--- src/rtl/frame_serializer_if.sv ---
// Pixel source handshake: din/value from the source, din_rd back.
// master = pixel source, slave = serializer.
interface frame_serializer_if #(
  parameter int PIXEL = 24
) ();
  logic [PIXEL-1:0] din;
  logic             value;
  logic             din_rd;

  modport master (
    output din,
    output value,
    input  din_rd
  );

  modport slave (
    input  din,
    input  value,
    output din_rd
  );
endinterface

--- src/rtl/frame_serializer.sv ---
// Framed multi-lane pixel serializer: SYNC / ACTIVE / HBLANK / VBLANK.
// Ports: clkin, rst_n, pix (slave handshake), dout, frame_start,
//        line_active, pix_strobe, err_underrun (all outputs registered).
module frame_serializer #(
  parameter int ROW      = 1024,
  parameter int COL      = 1280,
  parameter int PIXEL    = 24,
  parameter int LANES    = 4,
  parameter int SYNC_LEN = 8,
  parameter int HBLANK   = 16,
  parameter int VBLANK   = 32
) (
  input  logic               clkin,
  input  logic               rst_n,
  frame_serializer_if.slave  pix,
  output logic [LANES-1:0]   dout,
  output logic               frame_start,
  output logic               line_active,
  output logic               pix_strobe,
  output logic               err_underrun
);
  localparam int BPL  = PIXEL / LANES;
  localparam int PMAX =
    (SYNC_LEN > HBLANK)
      ? ((SYNC_LEN > VBLANK) ? SYNC_LEN : VBLANK)
      : ((HBLANK > VBLANK) ? HBLANK : VBLANK);
  localparam int PW = (PMAX > 1) ? $clog2(PMAX) : 1;
  localparam int BW = (BPL > 1) ? $clog2(BPL) : 1;
  localparam int CW = (COL > 1) ? $clog2(COL) : 1;
  localparam int RW = (ROW > 1) ? $clog2(ROW) : 1;

  typedef enum logic [1:0] {
    S_SYNC, S_ACTIVE, S_HBLANK, S_VBLANK
  } state_t;

  state_t state, state_nx;

  logic [PW-1:0]    ph;
  logic [BW-1:0]    bit_c;
  logic [CW-1:0]    col;
  logic [RW-1:0]    row;
  logic [PIXEL-1:0] hold, shreg, src, shreg_nx;
  logic             hold_full, hold_full_nx;
  logic             ph_last, line_last;
  logic             slot_start, drain, capture;
  logic [LANES-1:0] dout_nx;
  logic             fs_nx, la_nx, ps_nx, err_nx;

  function automatic logic [LANES-1:0] lane_msb(
    input logic [PIXEL-1:0] p
  );
    logic [LANES-1:0] r;
    for (int k = 0; k < LANES; k++)
      r[k] = p[k*BPL + BPL - 1];
    return r;
  endfunction

  // Shift every lane left by one; the bit that crosses
  // into the bottom of the next lane is cleared.
  function automatic logic [PIXEL-1:0] lane_shl(
    input logic [PIXEL-1:0] p
  );
    logic [PIXEL-1:0] r;
    r = p << 1;
    for (int k = 0; k < LANES; k++)
      r[k*BPL] = 1'b0;
    return r;
  endfunction

  always_comb begin
    ph_last = 1'b0;
    unique case (state)
      S_SYNC:   ph_last = (ph == PW'(SYNC_LEN - 1));
      S_HBLANK: ph_last = (ph == PW'(HBLANK - 1));
      S_VBLANK: ph_last = (ph == PW'(VBLANK - 1));
      default:  ph_last = 1'b0;
    endcase
  end

  assign line_last = (bit_c == BW'(BPL - 1)) &&
                     (col == CW'(COL - 1));

  always_ff @(posedge clkin or negedge rst_n) begin
    if (!rst_n) state <= S_SYNC;
    else        state <= state_nx;
  end

  always_comb begin
    state_nx = state;
    unique case (state)
      S_SYNC:
        if (ph_last) state_nx = S_ACTIVE;
      S_ACTIVE:
        if (line_last)
          state_nx = (row < RW'(ROW - 1)) ?
                     S_HBLANK : S_VBLANK;
      S_HBLANK:
        if (ph_last) state_nx = S_ACTIVE;
      S_VBLANK:
        if (ph_last) state_nx = S_SYNC;
      default: state_nx = S_SYNC;
    endcase
  end

  // Holding register empties only on a slot load, so a
  // capture (needs empty) and a drain (needs full) are
  // never on the same edge.
  assign slot_start   = (state == S_ACTIVE) && (bit_c == '0);
  assign drain        = slot_start && hold_full;
  assign capture      = pix.din_rd && pix.value;
  assign hold_full_nx = capture || (hold_full && !drain);

  always_comb begin
    src      = slot_start ? (hold_full ? hold : '0) : shreg;
    shreg_nx = lane_shl(src);
    fs_nx    = (state == S_SYNC) && (ph == '0);
    la_nx    = (state == S_ACTIVE);
    ps_nx    = slot_start;
    err_nx   = err_underrun || (slot_start && !hold_full);
    dout_nx  = '0;
    unique case (state)
      S_SYNC:   dout_nx = '1;
      S_ACTIVE: dout_nx = lane_msb(src);
      default:  dout_nx = '0;
    endcase
  end

  always_ff @(posedge clkin or negedge rst_n) begin
    if (!rst_n) begin
      ph    <= '0;
      bit_c <= '0;
      col   <= '0;
      row   <= '0;
    end else begin
      ph <= (state == S_ACTIVE || ph_last) ?
            '0 : ph + 1'b1;
      if (state == S_ACTIVE) begin
        if (bit_c == BW'(BPL - 1)) begin
          bit_c <= '0;
          col   <= (col == CW'(COL - 1)) ?
                   '0 : col + 1'b1;
        end else begin
          bit_c <= bit_c + 1'b1;
        end
      end
      if (state == S_HBLANK && ph_last)
        row <= row + 1'b1;
      if (state == S_VBLANK && ph_last)
        row <= '0;
    end
  end

  always_ff @(posedge clkin or negedge rst_n) begin
    if (!rst_n) begin
      hold         <= '0;
      hold_full    <= 1'b0;
      shreg        <= '0;
      pix.din_rd   <= 1'b0;
      dout         <= '0;
      frame_start  <= 1'b0;
      line_active  <= 1'b0;
      pix_strobe   <= 1'b0;
      err_underrun <= 1'b0;
    end else begin
      if (capture) hold <= pix.din;
      hold_full    <= hold_full_nx;
      shreg        <= shreg_nx;
      // Request drops during the load edge and returns
      // one edge later.
      pix.din_rd   <= !hold_full_nx && !drain;
      dout         <= dout_nx;
      frame_start  <= fs_nx;
      line_active  <= la_nx;
      pix_strobe   <= ps_nx;
      err_underrun <= err_nx;
    end
  end
endmodule

--- src/flat_wrapper.sv ---
// flat-port wrapper written by rule: the top's interface ports become plain ports
module frame_serializer_flat 
#(
  parameter int ROW      = 1024,
  parameter int COL      = 1280,
  parameter int PIXEL    = 24,
  parameter int LANES    = 4,
  parameter int SYNC_LEN = 8,
  parameter int HBLANK   = 16,
  parameter int VBLANK   = 32
)
  (clkin, rst_n, dout, frame_start, line_active, pix_strobe, err_underrun, pix_din, pix_value, pix_din_rd);
  frame_serializer_if #(.PIXEL(PIXEL)) pix_i ();
  input  logic clkin;
  input  logic rst_n;
  output logic [LANES-1:0] dout;
  output logic frame_start;
  output logic line_active;
  output logic pix_strobe;
  output logic err_underrun;
  input wire logic [$bits(pix_i.din)-1:0] pix_din;
  input wire logic [$bits(pix_i.value)-1:0] pix_value;
  output wire logic [$bits(pix_i.din_rd)-1:0] pix_din_rd;
  assign pix_i.din = pix_din;
  assign pix_i.value = pix_value;
  assign pix_din_rd = pix_i.din_rd;
  frame_serializer #(.ROW(ROW), .COL(COL), .PIXEL(PIXEL), .LANES(LANES), .SYNC_LEN(SYNC_LEN), .HBLANK(HBLANK), .VBLANK(VBLANK)) u_core (.clkin(clkin), .rst_n(rst_n), .pix(pix_i), .dout(dout), .frame_start(frame_start), .line_active(line_active), .pix_strobe(pix_strobe), .err_underrun(err_underrun));
endmodule
--- config.mk ---
export PLATFORM = ihp-sg13g2
export DESIGN_NAME = frame_serializer_flat
export DESIGN_NICKNAME = d
export VERILOG_FILES = /design/src/rtl/frame_serializer_if.sv /design/src/rtl/frame_serializer.sv /design/src/flat_wrapper.sv
export SDC_FILE = /design/constraint.sdc
export NUM_CORES = 1
export LEC_CHECK = 0
export ABC_AREA = 1
export BUFFER_PORTS_ARGS = -buffer_cell sg13g2_buf_2
export CORE_MARGIN = 25
export CORE_UTILIZATION = 57
export DETAILED_ROUTE_END_ITERATION = 8
export PLACE_DENSITY = 0.87
export SETUP_SLACK_MARGIN = 0.4
export SKIP_CTS_REPAIR_TIMING = 1
export SYNTH_ARGS = -nofsm -noshare
export SYNTH_HDL_FRONTEND = slang
export SYNTH_SLANG_ARGS = --single-unit
--- constraint.sdc ---
create_clock -name clkin -period 2.6 [get_ports clkin]
set_clock_uncertainty 0.15 [all_clocks]
set_input_delay 0.52 -clock clkin [delete_from_list [all_inputs] [get_ports clkin]]
set_output_delay 0.52 -clock clkin [all_outputs]
set_load 0.02 [all_outputs]
==> results.cfg, run 1 <==
[floorplan]
io_pins = 36
chipHeight_um = 156
dieArea_mm2 = 0.0245
core_mm2 = 0.0108
die_w_um = 156
fp-row-count = 27
taps = 0
initial_core_util = 0.600

[power_and_ir_drop]
p_leak_uw = 0.264
clockPowerShare = 0.245
peakVddDrop_uv = 3360
p_per_area_mw_per_mm2 = 451
p_int_uw = 2760
netSwitchingFraction = 0.162
p_seq_frac = 0.667
comb_power_share = 0.088
p_sw_uw = 533

[sta]
clock.fmax_mhz = 663
fin_crit_sh = 0.580
relSlewSlack = 0.907
tightestPinTransition_ns = 0.234
drv_fanout = 1
finalHoldWorstSlack_ns = 0.122
hold_viol = 0
min_period_ns = 1.51
finalSetupTns_ns = 0
rsz0062_at_grt = false
finalSetupViolations = 0
finalMaxSlewViolations = 0

[synthesis]
yosysSeqAreaShare = 0.644
synth.avg_cell_area_um2 = 19.8
yosysWarnings = 1
synthesis.nets = 353
ys_types = 28
synthesis.area_mm2 = 0.00646
synth_seq_cells = 85
synth_cells = 326

[grt]
grt_pass1_vias = 2505
grt_pass1_wl_um = 15700
antenna_found_initial = 0
grt-ovfl-total = 0
grt_use_total = 0.0579
grt_max_degree = 17

[critical_path]
cp.required_ns = 2.65
startpoint_type = flip-flop
critPathKind = reg -> reg
worstPathMaxFanout = 8
ff2ff_path_depth = 9
rrSetupSlack_ns = 1.09
worstSetupEndpointType = flip-flop
critical_path_arrival_ns = 1.56

[layout]
fillers = 482
drive_gt1_frac = 0.176
final_util = 0.678
ff_latch_area_mm2 = 0.00416
n_antenna_cell = 0
nNetsFinal = 422
area_growth_pct = 13.1
multi_input_area_mm2 = 0.00198

[clocking]
clk_pin_slew_ns = 0.03
cts.sinks = 85
cts_tree = done
cts_buffers = 17
clkLatencyLatePin_ns = 0.33
cts_buffer_depth = 2
cts_root_buf = buf_4
htree_levels = 4

[worst_hold_path]
hold_depth = 1
hold_class = reg -> reg

[outcome]
violations = max-fanout violations
status = finished with violations

[place]
dp_hpwl_um = 7250
port_buffers = 35
gp_congestion = 0.499

[route]
via_count = 2381
drt_iter0_markers = 162
drtPass1Iterations = 4
finalWirelength_um = 9620
ant_nets = 0
post-route-drc-count = 0
wl_per_cell_um = 23.8
vias_per_cell = 5.89

[flow_run]
drv_cap = 0
==> cells in the final DEF, fill, tap and decap left out, types with 8 or more instances in the layout <==
cell	count
a21oi_1	29
buf_1	21
buf_2	35
buf_8	16
dfrbpq_1	85
inv_1	50
mux2_1	25
nand2_1	42
nand3_1	8
nor2_1	20
nor2b_1	9
o21ai_1	21
==> per-stage QoR <==
step	instances	power (µW)	worst slack [ns]	area, µm²
finish	404	3290	1.09	7310
global placement	376	2500	1.04	6860
CTS	404	3320	1.09	7310
detailed placement	376	2510	0.993	6860
floorplan	326	2380	1.27	6460
global route	404	3420	0.925	7310
==> metal layers <==
layer	GRT usage	routed length, µm	vias up	share of wire
Metal1	-	-	1276	-
Metal2	0.149	5100	1046	0.53
Metal3	0.0894	4220	56	0.44
Metal4	0.000377	289	3	0.030
Metal5	0	12	-	0.0012
==> final timing paths <==
path / from / to
hold reg to reg: u_core.hold_full / u_core.pix.din_rd
setup reg to reg: u_core.state[0] / u_core.shreg[1]
min in group asynchronous: rst_n / u_core.hold[13]
max in group asynchronous: rst_n / u_core.shreg[14]
hold / removal: u_core.hold_full / u_core.pix.din_rd
setup / recovery: u_core.state[0] / u_core.shreg[1]
==> critical path, stage by stage (launching register included) <==
cell      delay, ns
dfrbpq_1       0.22
inv_2          0.09
nor2_2         0.11
inv_2          0.08
nor2_2         0.06
nand2_2        0.11
nor2_2         0.16
buf_1          0.20
inv_1          0.12
nor2b_1        0.08
==> flip-flops by register name (all words and copies together), names as in the netlist <==
register             count
u_core.bit_c             3
u_core.col              11
u_core.dout              4
u_core.err_underrun      1
u_core.frame_start       1
u_core.hold             24
u_core.hold_full         1
u_core.line_active       1
u_core.ph                5
u_core.pix.din_rd        1
u_core.pix_strobe        1
u_core.row              10
u_core.shreg            20
u_core.state             2
==> cell type report <==
class / instances / share of cell area
multi-input combinational: 192 / 0.271
clock inverter: 11 / 0.00819
sequential: 85 / 0.570
clock buffer: 17 / 0.0536
inverter: 43 / 0.0330
timing repair buffer: 56 / 0.0643
==> cells in the mapped netlist <==
cell type	count	area [µm²]
nand2b_2	1	14.5
a22oi_1	1	10.8
nor2_1	20	145
inv_2	4	29.0
xor2_1	4	58.1
nand2b_1	2	18.1
nand4_1	2	21.8
buf_8	1	23.6
buf_4	2	29.0
nor3_1	6	54.4
nand2_2	3	32.7
a21o_1	2	25.4
a21oi_1	29	263
nor4_2	1	21.8
dfrbpq_1	85	4160
nor4_1	1	10.9
inv_1	39	212
and2_2	1	10.9
o21ai_1	21	191
nand3_1	8	72.6
nor2b_1	9	81.6
nor3_2	4	65.3
mux2_1	25	454
buf_1	2	14.5
nand2_1	42	305
xnor2_1	5	72.6
buf_2	1	9.07
nor2_2	5	54.4
==> cells by family after synthesis <==
logic type / synth area share
mux: 0.0702
flops: 0.644
xor+xnor: 0.0202
buf+inv: 0.0491
compound gates: 0.0758
simple gates: 0.141
==> power groups by stage <==
stage,clock (µW),sequential (µW),combinational (µW)
CTS,823,2200,293
detailed placement,0,2220,291
floorplan,0,2200,181
finish,808,2200,290
global placement,0,2220,285
global route,880,2220,314
Note: power is estimated with default switching activity, not from simulation.
==> inputs of run 2 (changes only) <==
--- a/config.mk
+++ b/config.mk
@@ -8,9 +8,9 @@
 export ABC_AREA = 1
 export BUFFER_PORTS_ARGS = -buffer_cell sg13g2_buf_2
 export CORE_MARGIN = 25
-export CORE_UTILIZATION = 57
+export CORE_UTILIZATION = 52
 export DETAILED_ROUTE_END_ITERATION = 8
-export PLACE_DENSITY = 0.87
+export PLACE_DENSITY = 0.83
 export SETUP_SLACK_MARGIN = 0.4
 export SKIP_CTS_REPAIR_TIMING = 1
 export SYNTH_ARGS = -nofsm -noshare
==> constraint.sdc (replaced) <==
create_clock -name clkin -period 1.3 [get_ports clkin]
set_clock_uncertainty 0.15 [all_clocks]
set_input_delay 0.26 -clock clkin [delete_from_list [all_inputs] [get_ports clkin]]
set_output_delay 0.26 -clock clkin [all_outputs]
set_load 0.02 [all_outputs]
==> results.cfg, run 2 (synthesized netlist as in run 1, its figures left out) <==
[floorplan]
io_pins = 36
core_mm2 = 0.0122
fp-row-count = 29
chipHeight_um = 162
taps = 0
die_w_um = 162
initial_core_util = 0.532
dieArea_mm2 = 0.0261

[sta]
rsz0062_at_grt = true
hold_viol = 0
finalSetupViolations = 1
drv_fanout = 1
tightestPinTransition_ns = 0.237
clock.fmax_mhz = 757
setup_ws_ns = -0.0214
finalMaxSlewViolations = 0
fin_crit_sh = 1.02
relSlewSlack = 0.905
min_period_ns = 1.32

[route]
via_count = 2709
drt_iter0_markers = 164
finalWirelength_um = 12300
post-route-drc-count = 0
vias_per_cell = 5.59
drtPass1Iterations = 4
ant_nets = 0
wl_per_cell_um = 25.4

[layout]
largest_reg_flops = 24
fillers = 481
area_growth_pct = 37.6
design_area_mm2 = 0.00890
n_antenna_cell = 0
largest_register = u_core.hold
final_util = 0.732
multi_input_area_mm2 = 0.00225
mostFrequentLayoutCells = dfrbpq_1 (71), buf_1 (50), inv_1 (45)
drive_gt1_frac = 0.367
ff_latch_area_mm2 = 0.00419
layout_commonest_cell = dfrbpq_1
largest_registers = u_core.hold: 24 flops, u_core.shreg: 20 flops, u_core.col: 11 flops
nNetsFinal = 499
final_cell_count_no_fill = 485

[critical_path]
startpoint_type = flip-flop
worstPathMaxFanout = 3
crit_chain = nand2_2, nor3_2, nand3_1, nor3_2, nand3_1, nand3_1, nand2_1
worstSetupEndpoint = u_core.row[9]
path_buf_inv = 0
cp.depth = 7
crit_top_cell = nand3_1
rrSetupSlack_ns = -0.02
crit_path_max_incr_delay_ns = 0.19
worstSetupEndpointType = flip-flop
rr_startpoint = u_core.row[1]
cpMaxStageDelayCell = dfrbpq_2
cp-startpoint = u_core.row[1]
cp.required_ns = 1.37
crit_family = simple AND/OR/NAND/NOR gates
critical_path_arrival_ns = 1.39
r2r-end = u_core.row[9]
ff2ff_path_depth = 7
critPathKind = reg -> reg

[clocking]
cts_tree = done
clkLatencyLatePin_ns = 0.34
cts_buffer_depth = 2
clk_pin_slew_ns = 0.03
htree_levels = 4
cts_buffers = 17
cts_root_buf = buf_4
cts.sinks = 85

[outcome]
status = finished with violations
violations = max-fanout violations, negative setup slack

[worst_hold_path]
hold_class = in -> async

[flow_run]
drv_cap = 0

[grt]
grt-ovfl-total = 0
grt_pass1_vias = 2583
grt_max_degree = 17
antenna_found_initial = 0
grt_pass1_wl_um = 16000
grt_use_total = 0.0549

[power_and_ir_drop]
p_per_area_mw_per_mm2 = 788
peakVddDrop_uv = 10400
total_power_uw = 7010
p_leak_uw = 0.287

[place]
gp_congestion = 0.497
dpl_cell_area_mm2 = 0.00706
place_inst = 389
port_buffers = 35
dp_hpwl_um = 7710
## run 2: cell count changes in the layout (fill, tap and decap cells not counted), moves of 10 or more
cell           previous run  this run
buf_8                    16        35
dlygate4sd3_1             0        25
dfrbpq_1                 85        71
nor2_2                    5        15
nand2_2                   3        30
a21oi_2                   0        14
nor2_1                   20        10
buf_1                    21        50
dfrbpq_2                  0        14
nand2_1                  42        15
a21oi_1                  29        15
## run 2: how the worst min path moves through the flow
| stage | cells after the start | to | startpoint |
|---|---|---|---|
| 2_1_floorplan | 1 | u_core.pix.din_rd | u_core.hold_full |
| 3_3_place_gp | 1 | u_core.shreg[13] | u_core.hold[12] |
| 3_5_place_dp | 1 | u_core.shreg[7] | u_core.hold[6] |
| 4_1_cts | 2 | u_core.hold[18] | pix_din[18] |
| 5_1_grt | 2 | u_core.shreg[2] | rst_n |
| 6_report | 2 | u_core.shreg[2] | rst_n |
## run 2: worst register-to-register path, delay by kind of cell (launching register included)
family / cells / stage delay [ns]
DFF: 1 / 0.19
and+or+nand+nor: 7 / 0.86
## run 2: where the power goes
| group | internal [µW] | switching [µW] | total (µW) |
|---|---|---|---|
| logic | 599 | 281 | 880 |
| registers | 4220 | 232 | 4450 |
| clock network | 988 | 687 | 1670 |
## run 2: cell type report
| class | instances | area share |
|---|---|---|
| repair buffers | 133 | 0.190 |
| clock inverters | 11 | 0.00673 |
| inverters | 43 | 0.0322 |
| clock buffers | 21 | 0.0473 |
| multi-input cells | 192 | 0.253 |
| flip-flops and latches | 85 | 0.471 |
## run 2: routing by layer
layer,vias up,wire length [µm],GRT usage
Metal1,1443,-,-
Metal2,1231,7470,0.138
Metal3,35,4720,0.0873
Metal4,0,133,0
Metal5,-,0,0
## run 2: per-stage QoR
step	TNS, ns	worst slack [ns]	hold slack [ns]
2_1_floorplan	0	0.134	0.0957
3_3_place_gp	0	0.0902	0.116
3_5_place_dp	0	0.0211	0.119
4_1_cts	-0.00145	-0.00145	-0.0521
5_1_grt	-0.138	-0.0451	0.101
6_report	-0.0214	-0.0214	0.116
==> inputs of run 3 (changes only) <==
--- a/config.mk
+++ b/config.mk
@@ -11,6 +11,7 @@
 export CORE_UTILIZATION = 52
 export DETAILED_ROUTE_END_ITERATION = 8
 export PLACE_DENSITY = 0.83
+export REMOVE_ABC_BUFFERS = 1
 export SETUP_SLACK_MARGIN = 0.4
 export SKIP_CTS_REPAIR_TIMING = 1
 export SYNTH_ARGS = -nofsm -noshare
==> results.cfg, run 3 (synthesized netlist as in run 1, its figures left out) <==
[sta]
setup_ws_ns = 0.0127
rsz0062_at_grt = true
finalHoldWorstSlack_ns = 0.0230
finalMaxSlewViolations = 0
fin_crit_sh = 0.990
hold_viol = 0
drv_fanout = 1
tightestPinTransition_ns = 0.226
relSlewSlack = 0.910
min_period_ns = 1.29
finalSetupViolations = 0
finalSetupTns_ns = 0
clock.fmax_mhz = 777

[critical_path]
startpoint_type = flip-flop
worstPathMaxFanout = 4
crit_chain = buf_2, nand3_1, nand2_1, nand2_2, buf_1, nor2_2, buf_1, a21oi_1, nor2_1
crit_path_max_incr_delay_ns = 0.20
rrSetupSlack_ns = 0.01
r2r-end = u_core.row[8]
critical_path_arrival_ns = 1.36
ff2ff_path_depth = 9
critPathKind = reg -> reg
worstSetupEndpointType = flip-flop
cp-startpoint = u_core.state[0]
rr_startpoint = u_core.state[0]
crit_top_cell = buf_1
cp.required_ns = 1.37
cpMaxStageDelayCell = dfrbpq_2
worstSetupEndpoint = u_core.row[8]

[place]
post-place-ws_ns = -0.00484
gp_congestion = 0.479
dp_hpwl_um = 7380
port_buffers = 35
place_inst = 390

[layout]
final_util = 0.731
mostFrequentLayoutCells = dfrbpq_1 (67), inv_1 (46), buf_2 (45)
largest_registers = u_core.hold: 24 flops, u_core.shreg: 20 flops, u_core.col: 11 flops
largest_register = u_core.hold
nNetsFinal = 502
largest_reg_flops = 24
final_cell_count_no_fill = 484
drive_gt1_frac = 0.368
area_growth_pct = 37.5
layout_commonest_cell = dfrbpq_1
n_antenna_cell = 0
fillers = 468

[grt]
antenna_found_initial = 0
grt_use_total = 0.0536
grt_pass1_wl_um = 15600
grt_max_degree = 17
grt-ovfl-total = 0
grt_pass1_vias = 2535

[worst_hold_path]
hold_class = in -> async

[clocking]
cts.sinks = 85
htree_levels = 4
clk_pin_slew_ns = 0.04
cts_buffer_depth = 2
cts_root_buf = buf_4
cts_buffers = 17
clkLatencyLatePin_ns = 0.34
cts_tree = done

[floorplan]
dieArea_mm2 = 0.0261
die_w_um = 162
io_pins = 36
fp-row-count = 29
initial_core_util = 0.532
core_mm2 = 0.0122
taps = 0
chipHeight_um = 162

[route]
wl_per_cell_um = 25.1
via_count = 2799
finalWirelength_um = 12200
post-route-drc-count = 0
ant_nets = 0
vias_per_cell = 5.78
drtPass1Iterations = 4
drt_iter0_markers = 215

[outcome]
status = finished with violations
violations = max-fanout violations

[power_and_ir_drop]
p_leak_uw = 0.290
peakVddDrop_uv = 11400
p_per_area_mw_per_mm2 = 779

[flow_run]
drv_cap = 0
[run 3: cell types whose count changed in the layout (fill, tap and decap cells not counted), sizes merged]
cell	change
buf	-1
[run 3: how the worst min path moves through the flow]
stage                      from                 to  slack [ns]  depth (start not counted)
4_1_cts               pix_value  u_core.pix.din_rd       -0.07                          2
5_1_grt                   rst_n  u_core.pix_strobe       0.005                          1
2_1_floorplan  u_core.hold_full  u_core.pix.din_rd        0.09                          1
6_report                  rst_n  u_core.pix.din_rd        0.02                          1
3_3_place_gp   u_core.hold_full  u_core.pix.din_rd         0.1                          1
3_5_place_dp   u_core.hold_full  u_core.pix.din_rd        0.11                          1
[run 3: worst max-delay path: cells and delay by family (launching register included)]
family / cells / cell delay, ns
flops: 1 / 0.20
simple gates: 5 / 0.44
compound gates: 1 / 0.07
buf+inv: 3 / 0.29
[run 3: metal layers]
layer   up-vias  wire [µm]  track usage
Metal1     1439          -            -
Metal5        -          0            0
Metal2     1269       7040        0.138
Metal4        0        629      0.00139
Metal3       91       4500       0.0816
[run 3: report_power, final]
| part | switching (µW) | total, µW | internal, µW |
|---|---|---|---|
| Clock | 676 | 1630 | 954 |
| Sequential | 220 | 4450 | 4230 |
| Combinational | 275 | 853 | 578 |
| Total | 1170 | 6930 | 5760 |
[run 3: through the flow]
step	area (µm²)	power, µW
finish	8890	6930
global route	8890	7170
CTS	7530	6640
detailed placement	7070	5030
global placement	7070	5000
floorplan	6390	4770
[run 3: final cells by class]
type	instances	area (µm²)	area share
Timing Repair Buffer	136	1770	0.199
Sequential cell	85	4200	0.472
Clock buffer	17	392	0.0441
Clock inverter	11	59.9	0.00673
Multi-Input combinational cell	192	2200	0.248
Inverter	43	267	0.0300
